`src/rtl/mult_pkg.sv`:
```
// Shared definitions for the sequential arithmetic blocks.
// Holds the controller state encoding and the counter-width helper.
package mult_pkg;

  localparam logic [1:0] ST_IDLE = 2'd0;
  localparam logic [1:0] ST_CALC = 2'd1;
  localparam logic [1:0] ST_FIX  = 2'd2;
  localparam logic [1:0] ST_DONE = 2'd3;

  typedef enum logic [1:0] {
    IDLE = ST_IDLE,
    CALC = ST_CALC,
    FIX  = ST_FIX,
    DONE = ST_DONE
  } state_t;

  // Bits needed to count 0..v-1; never less than 1.
  function automatic int unsigned clog2(input int unsigned v);
    int unsigned r;
    int unsigned x;
    r = 0;
    x = (v > 1) ? v - 1 : 1;
    while (x > 0) begin
      r = r + 1;
      x = x >> 1;
    end
    return r;
  endfunction

endpackage

```
`src/rtl/add_n.sv`:
```
// WIDTH-bit adder with carry in/out; the structure is left to synthesis.
// It is the parametrised form of the 8-bit prefix adder.
module add_n #(
  parameter int unsigned WIDTH = 8
) (
  input  logic [WIDTH-1:0] a,
  input  logic [WIDTH-1:0] b,
  input  logic             cin,
  output logic [WIDTH-1:0] sum,
  output logic             cout
);

  assign {cout, sum} = {1'b0, a} + {1'b0, b} + (WIDTH + 1)'(cin);

endmodule

```
`src/rtl/seq_mult.sv`:
```
// Sequential shift-add multiplier: one partial product per clock, start/done handshake.
// Signed operands are multiplied as magnitudes and the sign is applied in FIX.
module seq_mult
  import mult_pkg::*;
#(
  parameter int unsigned WIDTH = 8
) (
  input  logic               clk,
  input  logic               reset,
  input  logic               start,
  input  logic               is_signed,
  input  logic [WIDTH-1:0]   a,
  input  logic [WIDTH-1:0]   b,
  output logic               busy,
  output logic               done,
  output logic [2*WIDTH-1:0] y
);

  localparam int unsigned PW = 2 * WIDTH;
  localparam int unsigned CW = clog2(WIDTH);

  state_t           state;
  logic [PW-1:0]    mcand;
  logic [PW-1:0]    acc;
  logic [WIDTH-1:0] mplier;
  logic [CW-1:0]    cnt;
  logic             neg;

  logic [WIDTH-1:0] abs_a;
  logic [WIDTH-1:0] abs_b;
  logic [PW-1:0]    add_a;
  logic [PW-1:0]    add_b;
  logic             add_cin;
  logic [PW-1:0]    add_sum;
  logic             unused_cout;

  // The most-negative operand maps to 2^(WIDTH-1), which still fits unsigned.
  assign abs_a = (is_signed && a[WIDTH-1]) ? (~a + WIDTH'(1)) : a;
  assign abs_b = (is_signed && b[WIDTH-1]) ? (~b + WIDTH'(1)) : b;

  // One adder serves both the accumulate step and the final two's-complement negate.
  always_comb begin
    add_a   = acc;
    add_b   = mplier[0] ? mcand : '0;
    add_cin = 1'b0;
    if (state == FIX) begin
      add_a   = ~acc;
      add_b   = '0;
      add_cin = 1'b1;
    end
  end

  add_n #(
    .WIDTH(PW)
  ) u_add (
    .a   (add_a),
    .b   (add_b),
    .cin (add_cin),
    .sum (add_sum),
    .cout(unused_cout)
  );

  always_ff @(posedge clk) begin
    if (reset) begin
      state  <= IDLE;
      busy   <= 1'b0;
      done   <= 1'b0;
      y      <= '0;
      mcand  <= '0;
      acc    <= '0;
      mplier <= '0;
      cnt    <= '0;
      neg    <= 1'b0;
    end else begin
      done <= 1'b0;
      case (state)
        IDLE, DONE: begin
          if (start) begin
            mcand  <= PW'(abs_a);
            mplier <= abs_b;
            neg    <= is_signed & (a[WIDTH-1] ^ b[WIDTH-1]);
            acc    <= '0;
            cnt    <= '0;
            busy   <= 1'b1;
            state  <= CALC;
          end else begin
            state <= IDLE;
          end
        end
        CALC: begin
          acc    <= add_sum;
          mcand  <= mcand << 1;
          mplier <= mplier >> 1;
          cnt    <= cnt + 1'b1;
          if (cnt == CW'(WIDTH - 1)) state <= FIX;
        end
        FIX: begin
          y     <= neg ? add_sum : acc;
          busy  <= 1'b0;
          done  <= 1'b1;
          state <= DONE;
        end
        default: state <= IDLE;
      endcase
    end
  end

endmodule

```
`config.mk`:
```
export PLATFORM = asap7
export DESIGN_NAME = seq_mult
export DESIGN_NICKNAME = d
export VERILOG_FILES = /design/src/rtl/mult_pkg.sv /design/src/rtl/add_n.sv /design/src/rtl/seq_mult.sv
export SDC_FILE = /design/constraint.sdc
export NUM_CORES = 1
export LEC_CHECK = 0
export BUFFER_PORTS_ARGS = -buffer_cell BUFx2_ASAP7_75t_R
export CORE_AREA = 2 2 12.5 12.7
export CORNER = BC
export CTS_BUF_LIST = BUFx4_ASAP7_75t_R BUFx8_ASAP7_75t_R
export CTS_CLUSTER_DIAMETER = 10
export CTS_CLUSTER_SIZE = 24
export DETAILED_ROUTE_END_ITERATION = 8
export DIE_AREA = 0 0 14.5 14.7
export PLACE_DENSITY_LB_ADDON = 0.1
export SLEW_MARGIN = 20
export SYNTH_ARGS = -nofsm -noshare
export SYNTH_HDL_FRONTEND = slang
export SYNTH_SLANG_ARGS = --single-unit
```
`constraint.sdc`:
```
# times in ps, capacitances in fF
create_clock -name clk -period 676 [get_ports clk]
set_clock_uncertainty 10 [all_clocks]
set_input_delay 67.6 -clock clk [delete_from_list [all_inputs] [get_ports clk]]
set_output_delay 67.6 -clock clk [all_outputs]
set_load 1 [all_outputs]
```
# Word level (Yosys, flattened, before mapping)
# Cells that the tools add are included.
[totals]
reg_bits = 64
word_cells = 54
inputBits = 20
out_inout_bits = 18
[op_classes]
addsub = 5
n_mux = 20
n_eq_ne = 6
n_bitwise = 5
n_reduce_logical = 9
[op_table]
columns = ["op", "n"]
rows = [
  ["2-to-1 mux 16 bit", 6],
  ["case mux 16 bit (2 select lines)", 2],
  ["2-to-1 mux 8 bit", 3],
  ["adder 16 x 1 -> 16 bit", 1],
  ["adder 16 bit", 1],
  ["adder 8 x 1 -> 8 bit, second input constant", 2],
  ["NOT 16 bit", 1],
  ["NOT 8 bit", 2],
  ["case mux 8 bit (2 select lines)", 1],
  ["case mux 2 bit (3 select lines)", 1],
  ["case mux 3 bit (2 select lines)", 1],
  ["AND reduction 2 bit", 3],
  ["equality test 2 bit, second input constant", 2],
  ["!= test 2 bit, second input constant", 2],
  ["nonzero test 2 bit", 2],
  ["adder 3 x 1 -> 3 bit, second input constant", 1],
  ["equality test 3 bit, second input constant", 1],
  ["2-to-1 mux 1 bit", 3],
  ["2-to-1 mux 3 bit", 1],
  ["equality test 2 x 1 -> 1 bit, second input constant", 1],
  ["logical AND 1 bit", 2],
  ["logical NOT 2 bit", 1],
  ["2-to-1 mux 2 bit", 1],
  ["case mux 1 bit (2 select lines)", 1],
  ["other kinds (3)", 3],
]

# Logic depth before layout (Yosys ltp)
# Gate-level depths: netlist of the first run.
[depth]
ltp_word = 5
ltp_mapped = 12
ltp_nobuf = 9

# Cells and area by module
# Synthesis of the first run repeated with hierarchy kept, for this count alone.
[unflattened]
cells_unflattened = 493
hier_area_um2 = 65.085
[modules_own_cells]
columns = ["mod", "cells_per_inst", "area_each_um2", "n_inst", "seq_area_each_um2"]
rows = [
  ["seq_mult", 376, 51.161, 1, 18.662],
  ["add_n", 117, 13.924, 1, 0.000],
]

# Worst setup path before layout of the first run
# OpenSTA, ideal clock, no wires.
[synth_timing]
kind = "reg-to-reg"
start = "reg mplier[0]"
end = "reg y[12]"
required_ps = 651.1
arrival_ps = 232.5
path_stages_with_launch = 12
slack_ps = 418.6
n_path_buf = 2
setup_time_ps = 14.9
period_less_slack_ps = 257.4
cell_sequence = "DFFHQNx1 BUFx6f INVx3 BUFx6f OA211x2 AO32x1 OA211x2 OAI21x1 OA21x2 OR4x1 AND4x1 OR3x2"
[synth_via]
elab_chain_len = 5
[synth_rtl]
columns = ["item", "line", "text"]
rows = [
  ["start, declared", "seq_mult.sv:25", "logic [WIDTH-1:0] mplier;"],
  ["start signal, assigned", "seq_mult.sv:80", "mplier <= abs_b;"],
  ["start signal, assigned", "seq_mult.sv:93", "mplier <= mplier >> 1;"],
  ["2-to-1 mux 16 bit", "seq_mult.sv:44", "add_b = mplier[0] ? mcand : '0;"],
  ["2-to-1 mux 16 bit", "seq_mult.sv:46", "if (state == FIX) begin"],
  ["adder 16 bit", "add_n.sv:13", "assign {cout, sum} = {1'b0, a} + {1'b0, b} + (WIDTH + 1)'(cin);"],
  ["adder 16 x 1 -> 16 bit", "add_n.sv:13", ""],
  ["2-to-1 mux 16 bit", "seq_mult.sv:98", "y <= neg ? add_sum : acc;"],
  ["end signal, assigned", "seq_mult.sv:98", ""],
  ["end, declared", "seq_mult.sv:16", "output logic [2*WIDTH-1:0] y"],
]
# No other way between the ends.
# A chain may end at the register's enable or synchronous reset.

# Worst setup path after layout of the first run
[layout_timing]
start = "reg state[0]"
end = "reg neg"
[layout_via]
elab_chain_len = 3
word_cells_on_any_way = 4
classes_between = "eq/ne (1); reduce/logical (3)"
[layout_rtl]
columns = ["item", "line", "text"]
rows = [
  ["start, declared", "seq_mult.sv:22", "state_t state;"],
  ["start signal, assigned", "seq_mult.sv:65", "state <= IDLE;"],
  ["start signal, assigned", "seq_mult.sv:85", "state <= CALC;"],
  ["start signal, assigned", "seq_mult.sv:87", "state <= IDLE;"],
  ["equality test 2 bit or logical NOT 2 bit (tied branches)", "seq_mult.sv:76", "case (state)"],
  ["OR reduction 2 bit (*)", "seq_mult.sv:76", ""],
  ["AND reduction 2 bit (no source line) (*)", "-", ""],
  ["end signal, assigned", "seq_mult.sv:81", "neg <= is_signed & (a[WIDTH-1] ^ b[WIDTH-1]);"],
  ["end, declared", "seq_mult.sv:27", "logic neg;"],
]
# Every way passes the cells marked *; elsewhere a longest branch is shown, timed or not.

==> impl_metrics.toml, run 1 <==
[logic_synthesis]
yosysWarnings = 1
ys_ff_latch = 64
synth.distinct_cells = 40
synthSimpleGateAreaFrac_pct = 21.6
ys_seq_area_share_pct = 29.1
synthCells = 503
synth_comb_area_leader = "compound AO/OA/AOI/OAI gates"
synth_compound_area_share_pct = 28.5
syn_area_per_cell_um2 = 0.127
async_reset_ff_share_pct = 0
synth-adder-area-share_pct = 2.05
synth-main-ff-cell = "DFFHQNx1"
synth-xor-area-share_pct = 10.9
synth_nets = 523
synth_area_um2 = 64.1

[clocking]
postCtsSetupBuffers = 0
cts_sinks = 64
cts_htree_levels = 3
tritoncts = "built"
post_cts_resized = 0
cts_root_buf = "BUFx4"
clk_latency_ps = 46
cts_hold_buf = 0
cts.path.max_buffers = 2
cts.reportedPaths.clkPinSlew_ps = 16
cts-buffers-inserted = 9

[sta]
slew_violations = 0
worst_slew_margin_rel_pct = 35.9
timing_hold_violations_final = 0
post-route-min-period_ps = 378
finalSetupTns_ps = 0
fmax_mhz = 2650
fin_hold_ws_ps = 28.2
min_period_over_period_pct = 55.9
grt_setup_unrepaired = "no"
setup_ws_ps = 298
final-setup-viol-count = 0
worst_pin_slew_ps = 205

[worst_setup_path]
worstPathArrival_ps = 407
critPathCaptureType = "flip-flop"
startpoint_type = "flip-flop"
ff2ff_setup_slack_ps = 298
critical_path.most_common_cell = "AND3x1"
r2r-end = "neg$_SDFFE_PP0P_"
crit_path_top_delay_cell = "DFFHQNx1"
crit_type = "flip-flop to flip-flop"
critPathMaxStageDelay_ps = 86
cp_max_fo = 22
r2r_start = "state[0]$_SDFFE_PP0P_"
path_cells = "INVx1, NAND2x1, BUFx3, AND3x1, AND3x1, AO21x1, AND2x2"
cp.required_ps = 706
rr_worst_depth = 7

[min_path]
holdPathStages = 3
hold_path_end = "mcand[0]$_SDFFE_PP0P_"
min_path_type = "input pin to flip-flop"
hold_start = "a[0]"

[place]
placed_area_um2 = 66.2
pre_cts_ws_ps = 296
hpwl_um = 938
io_buffers = 37
place_congestion = 0.571

[global_route]
grt_pass1_vias = 4076
grt_max_degree = 43
gr-usage-all-layers_pct = 7.08
grt.overflow.total = 0
grt_pass1_wl_mm = 2.00

[floorplan]
coreArea_um2 = 110
rows = 39
fp.dieH_um = 14.7
die_area_um2 = 213
num_io_pins = 38
initial_utilization_pct = 58.4
die_w_um = 14.5

[power]
clkPwrFrac_pct = 34.1
power_frac_comb_pct = 14.2
vdd_ir_drop_max_mv = 1.70
power.density_mw_per_mm2 = 4360
p_leak_uw = 0.0456
total_power_uw = 295
switchingPower_uw = 78.6
p_int_uw = 217
power.share.sequential_pct = 51.7
p_sw_share_pct = 26.6

[flow_run]
maxCapViolCount = 0

[drt]
ant_nets = 0
vias = 4576
dr.first_iter.drc_count = 132
avgViaCountPerCell = 7.66
drc = 0
wl_mm = 1.25
first_pass_iters = 4
wire_per_inst_um = 2.09

[layout]
drive_gt1_share_pct = 41.6
diodes = 0
layout.nets = 535
area_delta_synth_final_pct = 5.66
finalInstanceArea_um2 = 67.8
final_common_cell = "DFFHQNx1"
fillers = 612
final_cell_mix = "64 x DFFHQNx1, 43 x INVx1, 37 x BUFx2, 33 x NOR2x1"

[outcome]
status = "finished, final reports clean"
state kept, by name, summed over array words and instances (netlist names):
signal / flops
neg: 1
mcand: 16
y: 16
cnt: 3
mplier: 8
done: 1
acc: 16
busy: 1
state: 2
cells by family after synthesis:
group	Yosys count
AO/OA/AOI/OAI	149
buffers and inverters	82
AND/OR/NAND/NOR	155
flip-flops	64
XOR/XNOR	43
adder cells (fa/ha/maj)	10
worst max-delay path by stage:
stage                           startpoint                  to  slack [ps]  cells after the start
floorplan           mplier[0]$_SDFFE_PP0P_  y[12]$_SDFFE_PP0P_         419                     11
global placement     state[0]$_SDFFE_PP0P_    neg$_SDFFE_PP0P_         301                      7
detailed placement   state[0]$_SDFFE_PP0P_    neg$_SDFFE_PP0P_         296                      7
CTS                  state[0]$_SDFFE_PP0P_    neg$_SDFFE_PP0P_         301                      7
global route         state[0]$_SDFFE_PP0P_    neg$_SDFFE_PP0P_         287                      7
finish               state[0]$_SDFFE_PP0P_    neg$_SDFFE_PP0P_         298                      7
through the flow:
stage	utilization, %	std cells
2_1_floorplan	-	503
3_3_place_gp	60.3	582
3_5_place_dp	60.3	582
4_1_cts	61.7	597
5_1_grt	61.7	597
6_report	61.7	597
layout make-up:
cell class | instances | area, um2 | area share [%]
clock buffer | 12 | 1.37 | 2.02
inverter | 45 | 2.01 | 2.97
sequential | 64 | 18.7 | 27.5
clock inverter | 3 | 0.204 | 0.301
multi-input combinational | 357 | 40.4 | 59.7
tap | 78 | 2.27 | 3.36
timing repair buffer | 38 | 2.78 | 4.11
synth_stat cells, types with 5 or more instances:
library cell	instances	area, um2
XNOR2x2	20	3.21
AO32x1	14	1.63
DFFHQNx1	64	18.7
OA211x2	20	2.33
MAJx2	10	1.31
XNOR2x1	5	0.875
AND2x2	28	2.45
OA21x2	28	2.86
OA222x2	9	1.57
OR4x1	8	0.816
XOR2x2	17	2.73
OR2x2	21	1.84
AND3x1	18	1.57
NAND2x1	25	2.19
OAI22x1	27	3.94
AOI21x1	5	0.583
BUFx2	30	2.19
AO22x1	8	1.05
AO21x1	22	1.92
INVx1	43	1.88
OR3x1	13	1.14
OAI21x1	6	0.700
NOR2x1	33	2.89
AND4x1	6	0.612
metal layers:
| metal | GRT usage (%) | routed length [um] | up-vias |
|---|---|---|---|
| M5 | 1.59 | 17 | 0 |
| M6 | 0 | 0 | 0 |
| M3 | 14.2 | 609 | 242 |
| M2 | 16.5 | 520 | 2524 |
| M7 | 0 | 0 | - |
| M1 | - | - | 1791 |
| M4 | 2.08 | 100 | 19 |
power groups by stage:
stage          combinational (uW)  clock, uW  sequential [uW]
4_1_cts                      41.9        101              153
6_report                     41.9        101              153
3_5_place_dp                 41.8          0              158
5_1_grt                      43.7        106              153
3_3_place_gp                 41.5          0              158
2_1_floorplan                39.9          0              155
worst max-delay path, delay by kind of cell (launching register included):
family,cells,cell delay [ps]
compound gates,1,11
buf+inv,2,106
flops,1,86
simple gates,4,151
Power figures use the tool's default switching activity.
==> inputs of run 2 (changes only) <==
Clock period 676 ps to 350 ps, I/O delays scaled along.
==> impl_metrics.toml, run 2 (synthesized netlist as in run 1, its figures left out) <==
[outcome]
status = "finished, final reports clean"

[clocking]
post_cts_resized = 0
cts.path.max_buffers = 2
cts_root_buf = "BUFx4"
cts_sinks = 64
clk_latency_ps = 47
cts.reportedPaths.clkPinSlew_ps = 18
tritoncts = "built"
cts-buffers-inserted = 9
cts_htree_levels = 3

[min_path]
hold_start = "a[0]"
holdPathStages = 4
hold_path_end = "mcand[0]$_SDFFE_PP0P_"
min_path_type = "input pin to flip-flop"

[worst_setup_path]
critPathCaptureType = "flip-flop"
cp_max_fo = 11
crit_type = "flip-flop to flip-flop"
r2r-end = "acc[15]$_SDFFE_PP0P_"
rr_worst_depth = 9
cp.required_ps = 375
ff2ff_setup_slack_ps = 52
startpoint_type = "flip-flop"
worstPathArrival_ps = 323
r2r_start = "mplier[0]$_SDFFE_PP0P_"

[sta]
grt_setup_unrepaired = "no"
slew_violations = 0
fmax_mhz = 3360
final-setup-viol-count = 0
post-route-min-period_ps = 298
timing_hold_violations_final = 0
worst_pin_slew_ps = 104
setup_ws_ps = 52.3
worst_slew_margin_rel_pct = 67.5
finalSetupTns_ps = 0
min_period_over_period_pct = 85.1

[layout]
final_cell_mix = "64 x DFFHQNx1, 43 x INVx1, 38 x BUFx2, 33 x NOR2x1"
finalInstanceArea_um2 = 68.1
final_common_cell = "DFFHQNx1"
reg.largest.list = "acc: 16 flops, mcand: 16 flops, y: 16 flops"
area_delta_synth_final_pct = 6.25
drive_gt1_share_pct = 42.4
diodes = 0
layout.nets = 542
fillers = 609

[drt]
drc = 0
wl_mm = 1.27
dr_wl_m3_um = 603
wl_m2_um = 547
ant_nets = 0
dr.first_iter.drc_count = 122
vias = 4562
wire_per_inst_um = 2.10
wl_m4_um = 102
avgViaCountPerCell = 7.55
first_pass_iters = 4

[global_route]
grt_pass1_wl_mm = 2.02
grt_pass1_vias = 4030
grt_max_degree = 42
gr-usage-all-layers_pct = 7.20
grt.overflow.total = 0

[power]
p_leak_uw = 0.0461
vdd_ir_drop_max_mv = 3.07
power.density_mw_per_mm2 = 8130

[place]
place_congestion = 0.593
io_buffers = 37
hpwl_um = 925
placed_area_um2 = 66.7
pre_cts_ws_ps = 59.0

[flow_run]
maxCapViolCount = 0

[floorplan]
rows = 39
coreArea_um2 = 110
fp.dieH_um = 14.7
initial_utilization_pct = 58.4
die_w_um = 14.5
die_area_um2 = 213
num_io_pins = 38
==> run 2: how the worst max path moves through the flow <==
stage,slack [ps],to,cells past startpoint,start
2_1_floorplan,93,y[12]$_SDFFE_PP0P_,11,mplier[0]$_SDFFE_PP0P_
3_3_place_gp,64,acc[15]$_SDFFE_PP0P_,9,mplier[0]$_SDFFE_PP0P_
3_5_place_dp,59,acc[15]$_SDFFE_PP0P_,9,mplier[0]$_SDFFE_PP0P_
4_1_cts,54,acc[15]$_SDFFE_PP0P_,9,mplier[0]$_SDFFE_PP0P_
5_1_grt,45,acc[15]$_SDFFE_PP0P_,9,mplier[0]$_SDFFE_PP0P_
6_report,52,acc[15]$_SDFFE_PP0P_,9,mplier[0]$_SDFFE_PP0P_
==> run 2: stage by stage <==
step / hold WS [ps] / total power [uW] / std cells / utilization [%]
floorplan: 26.3 / 376 / 503 / -
global placement: 29.8 / 385 / 588 / 60.8
detailed placement: 29.4 / 386 / 588 / 60.8
CTS: 5.26 / 555 / 604 / 62.1
global route: 4.65 / 568 / 604 / 62.1
finish: 6.10 / 554 / 604 / 62.1
==> run 2: critical path, cell delays in order (launching register included) <==
cell,delay (ps)
DFFHQNx1,72
INVx3,20
AO22x1,28
XOR2x2,31
AO211x2,23
OAI22x1,15
AO22x2,27
AO21x1,15
OA211x2,29
OAI22x1,11
==> run 2: repair_timing <==
action,in CTS,in global routing
hold buffers,1,0
setup buffers,0,0
endpoints found under the hold margin,1,0
==> run 2: cell type report <==
| type | count | area, um2 | area share, % |
|---|---|---|---|
| repair buffers | 45 | 3.38 | 4.96 |
| flip-flops and latches | 64 | 18.7 | 27.4 |
| clock buffers | 9 | 0.919 | 1.35 |
| inverters | 45 | 2.01 | 2.95 |
| clock inverters | 6 | 0.437 | 0.642 |
| multi-input cells | 357 | 40.4 | 59.4 |
| well taps | 78 | 2.27 | 3.34 |
==> run 2: report_power, final <==
part	internal, uW	total [uW]	leakage [uW]	switching, uW
logic	38.2	84.0	0.0346	45.7
registers	283	293	0.0105	9.07
clock network	69.5	177	0.000978	108
total	391	554	0.0461	163
==> run 2: routing by layer <==
metal  vias up  GRT usage, %  share of wire (%)
M1        1803             -                  -
M2        2536          17.0                 43
M3         204          14.1                 48
M4          19          2.32                8.0
M5           0          1.51                1.2
M6           0             0                  0
M7           -             0                  0
==> inputs of run 3 (changes only) <==
--- a/config.mk
+++ b/config.mk
@@ -6,6 +6,7 @@
 export NUM_CORES = 1
 export LEC_CHECK = 0
+export ABC_AREA = 1
 export BUFFER_PORTS_ARGS = -buffer_cell BUFx2_ASAP7_75t_R
-export CORE_AREA = 2 2 12.5 12.7
+export CORE_AREA = 2 2 13.2 13.4
 export CORNER = BC
 export CTS_BUF_LIST = BUFx4_ASAP7_75t_R BUFx8_ASAP7_75t_R
@@ -13,5 +14,5 @@
 export CTS_CLUSTER_SIZE = 24
 export DETAILED_ROUTE_END_ITERATION = 8
-export DIE_AREA = 0 0 14.5 14.7
+export DIE_AREA = 0 0 15.2 15.4
 export PLACE_DENSITY_LB_ADDON = 0.1
 export SLEW_MARGIN = 20
--- a/constraint.sdc
+++ b/constraint.sdc
@@ -4,3 +4,3 @@
 set_input_delay 35 -clock clk [delete_from_list [all_inputs] [get_ports clk]]
 set_output_delay 35 -clock clk [all_outputs]
-set_load 1 [all_outputs]
+set_load 5 [all_outputs]
==> impl_metrics.toml, run 3 <==
[clocking]
postCtsSetupBuffers = 0
cts.path.max_buffers = 2
clk_latency_ps = 47
cts.reportedPaths.clkPinSlew_ps = 16
tritoncts = "built"
cts_sinks = 64
cts-buffers-inserted = 9
post_cts_resized = 0
cts_root_buf = "BUFx4"
cts_htree_levels = 3
cts_hold_buf = 0

[logic_synthesis]
synth.area.top_cells = "DFFHQNx1 25%, AOI21x1 9.9%, XOR2x2 9.2%, NOR2x1 8.7%, NAND2x1 8.3%"
synth-main-ff-cell = "DFFHQNx1"
syn_area_per_cell_um2 = 0.115
synthCells = 639
ys_seq_area_share_pct = 25.4
yosysWarnings = 1
synth_nets = 659
synth_top_area_share_pct = 25.4
async_reset_ff_share_pct = 0
yosysMostFrequentCell = "INVx1"
synth_area_leader_cell = "DFFHQNx1"
synth_area_um2 = 73.4
synth.distinct_cells = 30
synthTopCellsByCount = "103 x INVx1, 73 x NOR2x1, 70 x NAND2x1, 64 x DFFHQNx1, 62 x AOI21x1"
ys_ff_latch = 64

[drt]
first_pass_iters = 2
wire_per_inst_um = 1.83
avgViaCountPerCell = 6.83
dr.first_iter.drc_count = 99
wl_m4_um = 119
wl_m2_um = 591
ant_nets = 0
drc = 0
wl_mm = 1.39
vias = 5174
dr_wl_m3_um = 646

[worst_setup_path]
critPathMaxStageDelay_ps = 51
ff2ff_setup_slack_ps = 38
path_cells = "INVx4, NOR2x2, BUFx3, NOR2x2, XOR2x2, NOR2x1, INVx1, NOR2x1, NAND3x1, NAND2x1, XOR2x2, OAI21x1, AOI21x1"
cp.required_ps = 375
worstPathArrival_ps = 337
critPathCaptureType = "flip-flop"
crit_type = "flip-flop to flip-flop"
crit_family = "simple AND/OR/NAND/NOR gates"
crit_path_top_delay_cell = "DFFHQNx1"
startpoint_type = "flip-flop"
cp_max_fo = 16
cp_num_buf_inv = 3

[layout]
drive_gt1_share_pct = 26.9
fin_util_pct = 64.0
fin_cells = 758
final_common_cell = "INVx1"
diodes = 0
reg.largest.list = "acc: 16 flops, mcand: 16 flops, y: 16 flops"
final_cell_mix = "103 x INVx1, 73 x NOR2x1, 70 x NAND2x1, 64 x DFFHQNx1, 62 x AOI21x1"
area_delta_synth_final_pct = 7.41
layout.nets = 691
fillers = 696

[place]
pre_cts_ws_ps = 41.9
hpwl_mm = 1.07
io_buffers = 37
numPlacedInstances = 742
place_congestion = 0.584

[power]
power.density_mw_per_mm2 = 10000
total_power_uw = 789
p_leak_uw = 0.0511
vdd_ir_drop_max_mv = 7.16

[floorplan]
die_area_um2 = 234
fp.dieH_um = 15.4
coreArea_um2 = 123
die_w_um = 15.2
rows = 41
num_io_pins = 38
initial_utilization_pct = 59.6

[flow_run]
maxCapViolCount = 0

[global_route]
gr-usage-all-layers_pct = 7.39
grt_pass1_vias = 4782
grt_max_degree = 39
grt.overflow.total = 0
grt_pass1_wl_mm = 2.31

[sta]
worst_slew_margin_rel_pct = 37.6
final-setup-viol-count = 0
finalSetupTns_ps = 0
timing_hold_violations_final = 0
slew_violations = 0
fmax_mhz = 3200
setup_ws_ps = 38.0
post-route-min-period_ps = 312
min_period_over_period_pct = 89.1
grt_setup_unrepaired = "no"
worst_pin_slew_ps = 200

[min_path]
min_path_type = "input pin to flip-flop"

[outcome]
status = "finished, final reports clean"
-- run 3: changes by cell type after synthesis, moves of 10 or more --
cell	change
NAND2x1	+45
XNOR2x2	-19
AOI21x1	+57
NOR2x1	+40
OAI21x1	+36
AND2x2	-10
OAI22x1	-27
OR2x2	-21
XOR2x2	+25
INVx1	+60
OR3x1	-11
MAJx2	-10
-- run 3: where the power goes --
| group | switching [uW] | internal, uW | total [uW] |
|---|---|---|---|
| logic | 149 | 108 | 256 |
| clock network | 107 | 106 | 213 |
| registers | 16.5 | 303 | 319 |
| total | 272 | 516 | 789 |
-- run 3: layout make-up --
class                      count  area (um2)  area share [%]
clock inverter                 4       0.321           0.407
inverter                     107        4.78            6.07
multi-input combinational    439        47.3            60.0
sequential                    64        18.7            23.7
clock buffer                  12        1.44            1.83
tap                           82        2.39            3.03
timing repair buffer          50        3.95            5.01
-- run 3: logic make-up (layout without fill, tap and decap cells) --
logic type / after synthesis / after routing / synth area share [%]
compound gates: 196 / 196 / 29.4
buf+inv: 136 / 173 / 10.2
xor+xnor: 43 / 43 / 9.40
simple gates: 200 / 200 / 25.6
flops: 64 / 64 / 25.4
-- run 3: metrics by stage --
step / hold slack [ps] / cell area (um2)
2_1_floorplan: 29.5 / 73.4
3_3_place_gp: 30.5 / 77.1
3_5_place_dp: 31.2 / 77.1
4_1_cts: 5.16 / 78.8
5_1_grt: 5.07 / 78.8
6_report: 7.10 / 78.8
-- run 3: worst register-to-register path, stage delays in order, from the launching register on --
cell and delay [ps]:
DFFHQNx1 51, INVx4 20, NOR2x2 29, BUFx3 33
NOR2x2 10, XOR2x2 32, NOR2x1 16, INVx1 14
NOR2x1 13, NAND3x1 17, NAND2x1 10, XOR2x2 27
OAI21x1 9, AOI21x1 10
-- run 3: path summary, 6_finish.rpt --
check / cells after the start / endpoint / from
max: 13 / y[12]$_SDFFE_PP0P_ / state[0]$_SDFFE_PP0P_
min: 3 / mcand[0]$_SDFFE_PP0P_ / a[0]
max reg2reg: 13 / y[12]$_SDFFE_PP0P_ / state[0]$_SDFFE_PP0P_
min reg2reg: 1 / cnt[1]$_SDFFE_PP0P_ / cnt[1]$_SDFFE_PP0P_
-- run 3: per-layer routing --
metal  global-route usage, %  share of wire (%)  vias to the layer above
M6                         0                  0                        0
M3                      13.8                 47                      223
M7                         0                  0                        -
M4                      2.18                8.6                       29
M2                      18.1                 43                     2799
M5                      2.05                2.1                        0
M1                         -                  -                     2123
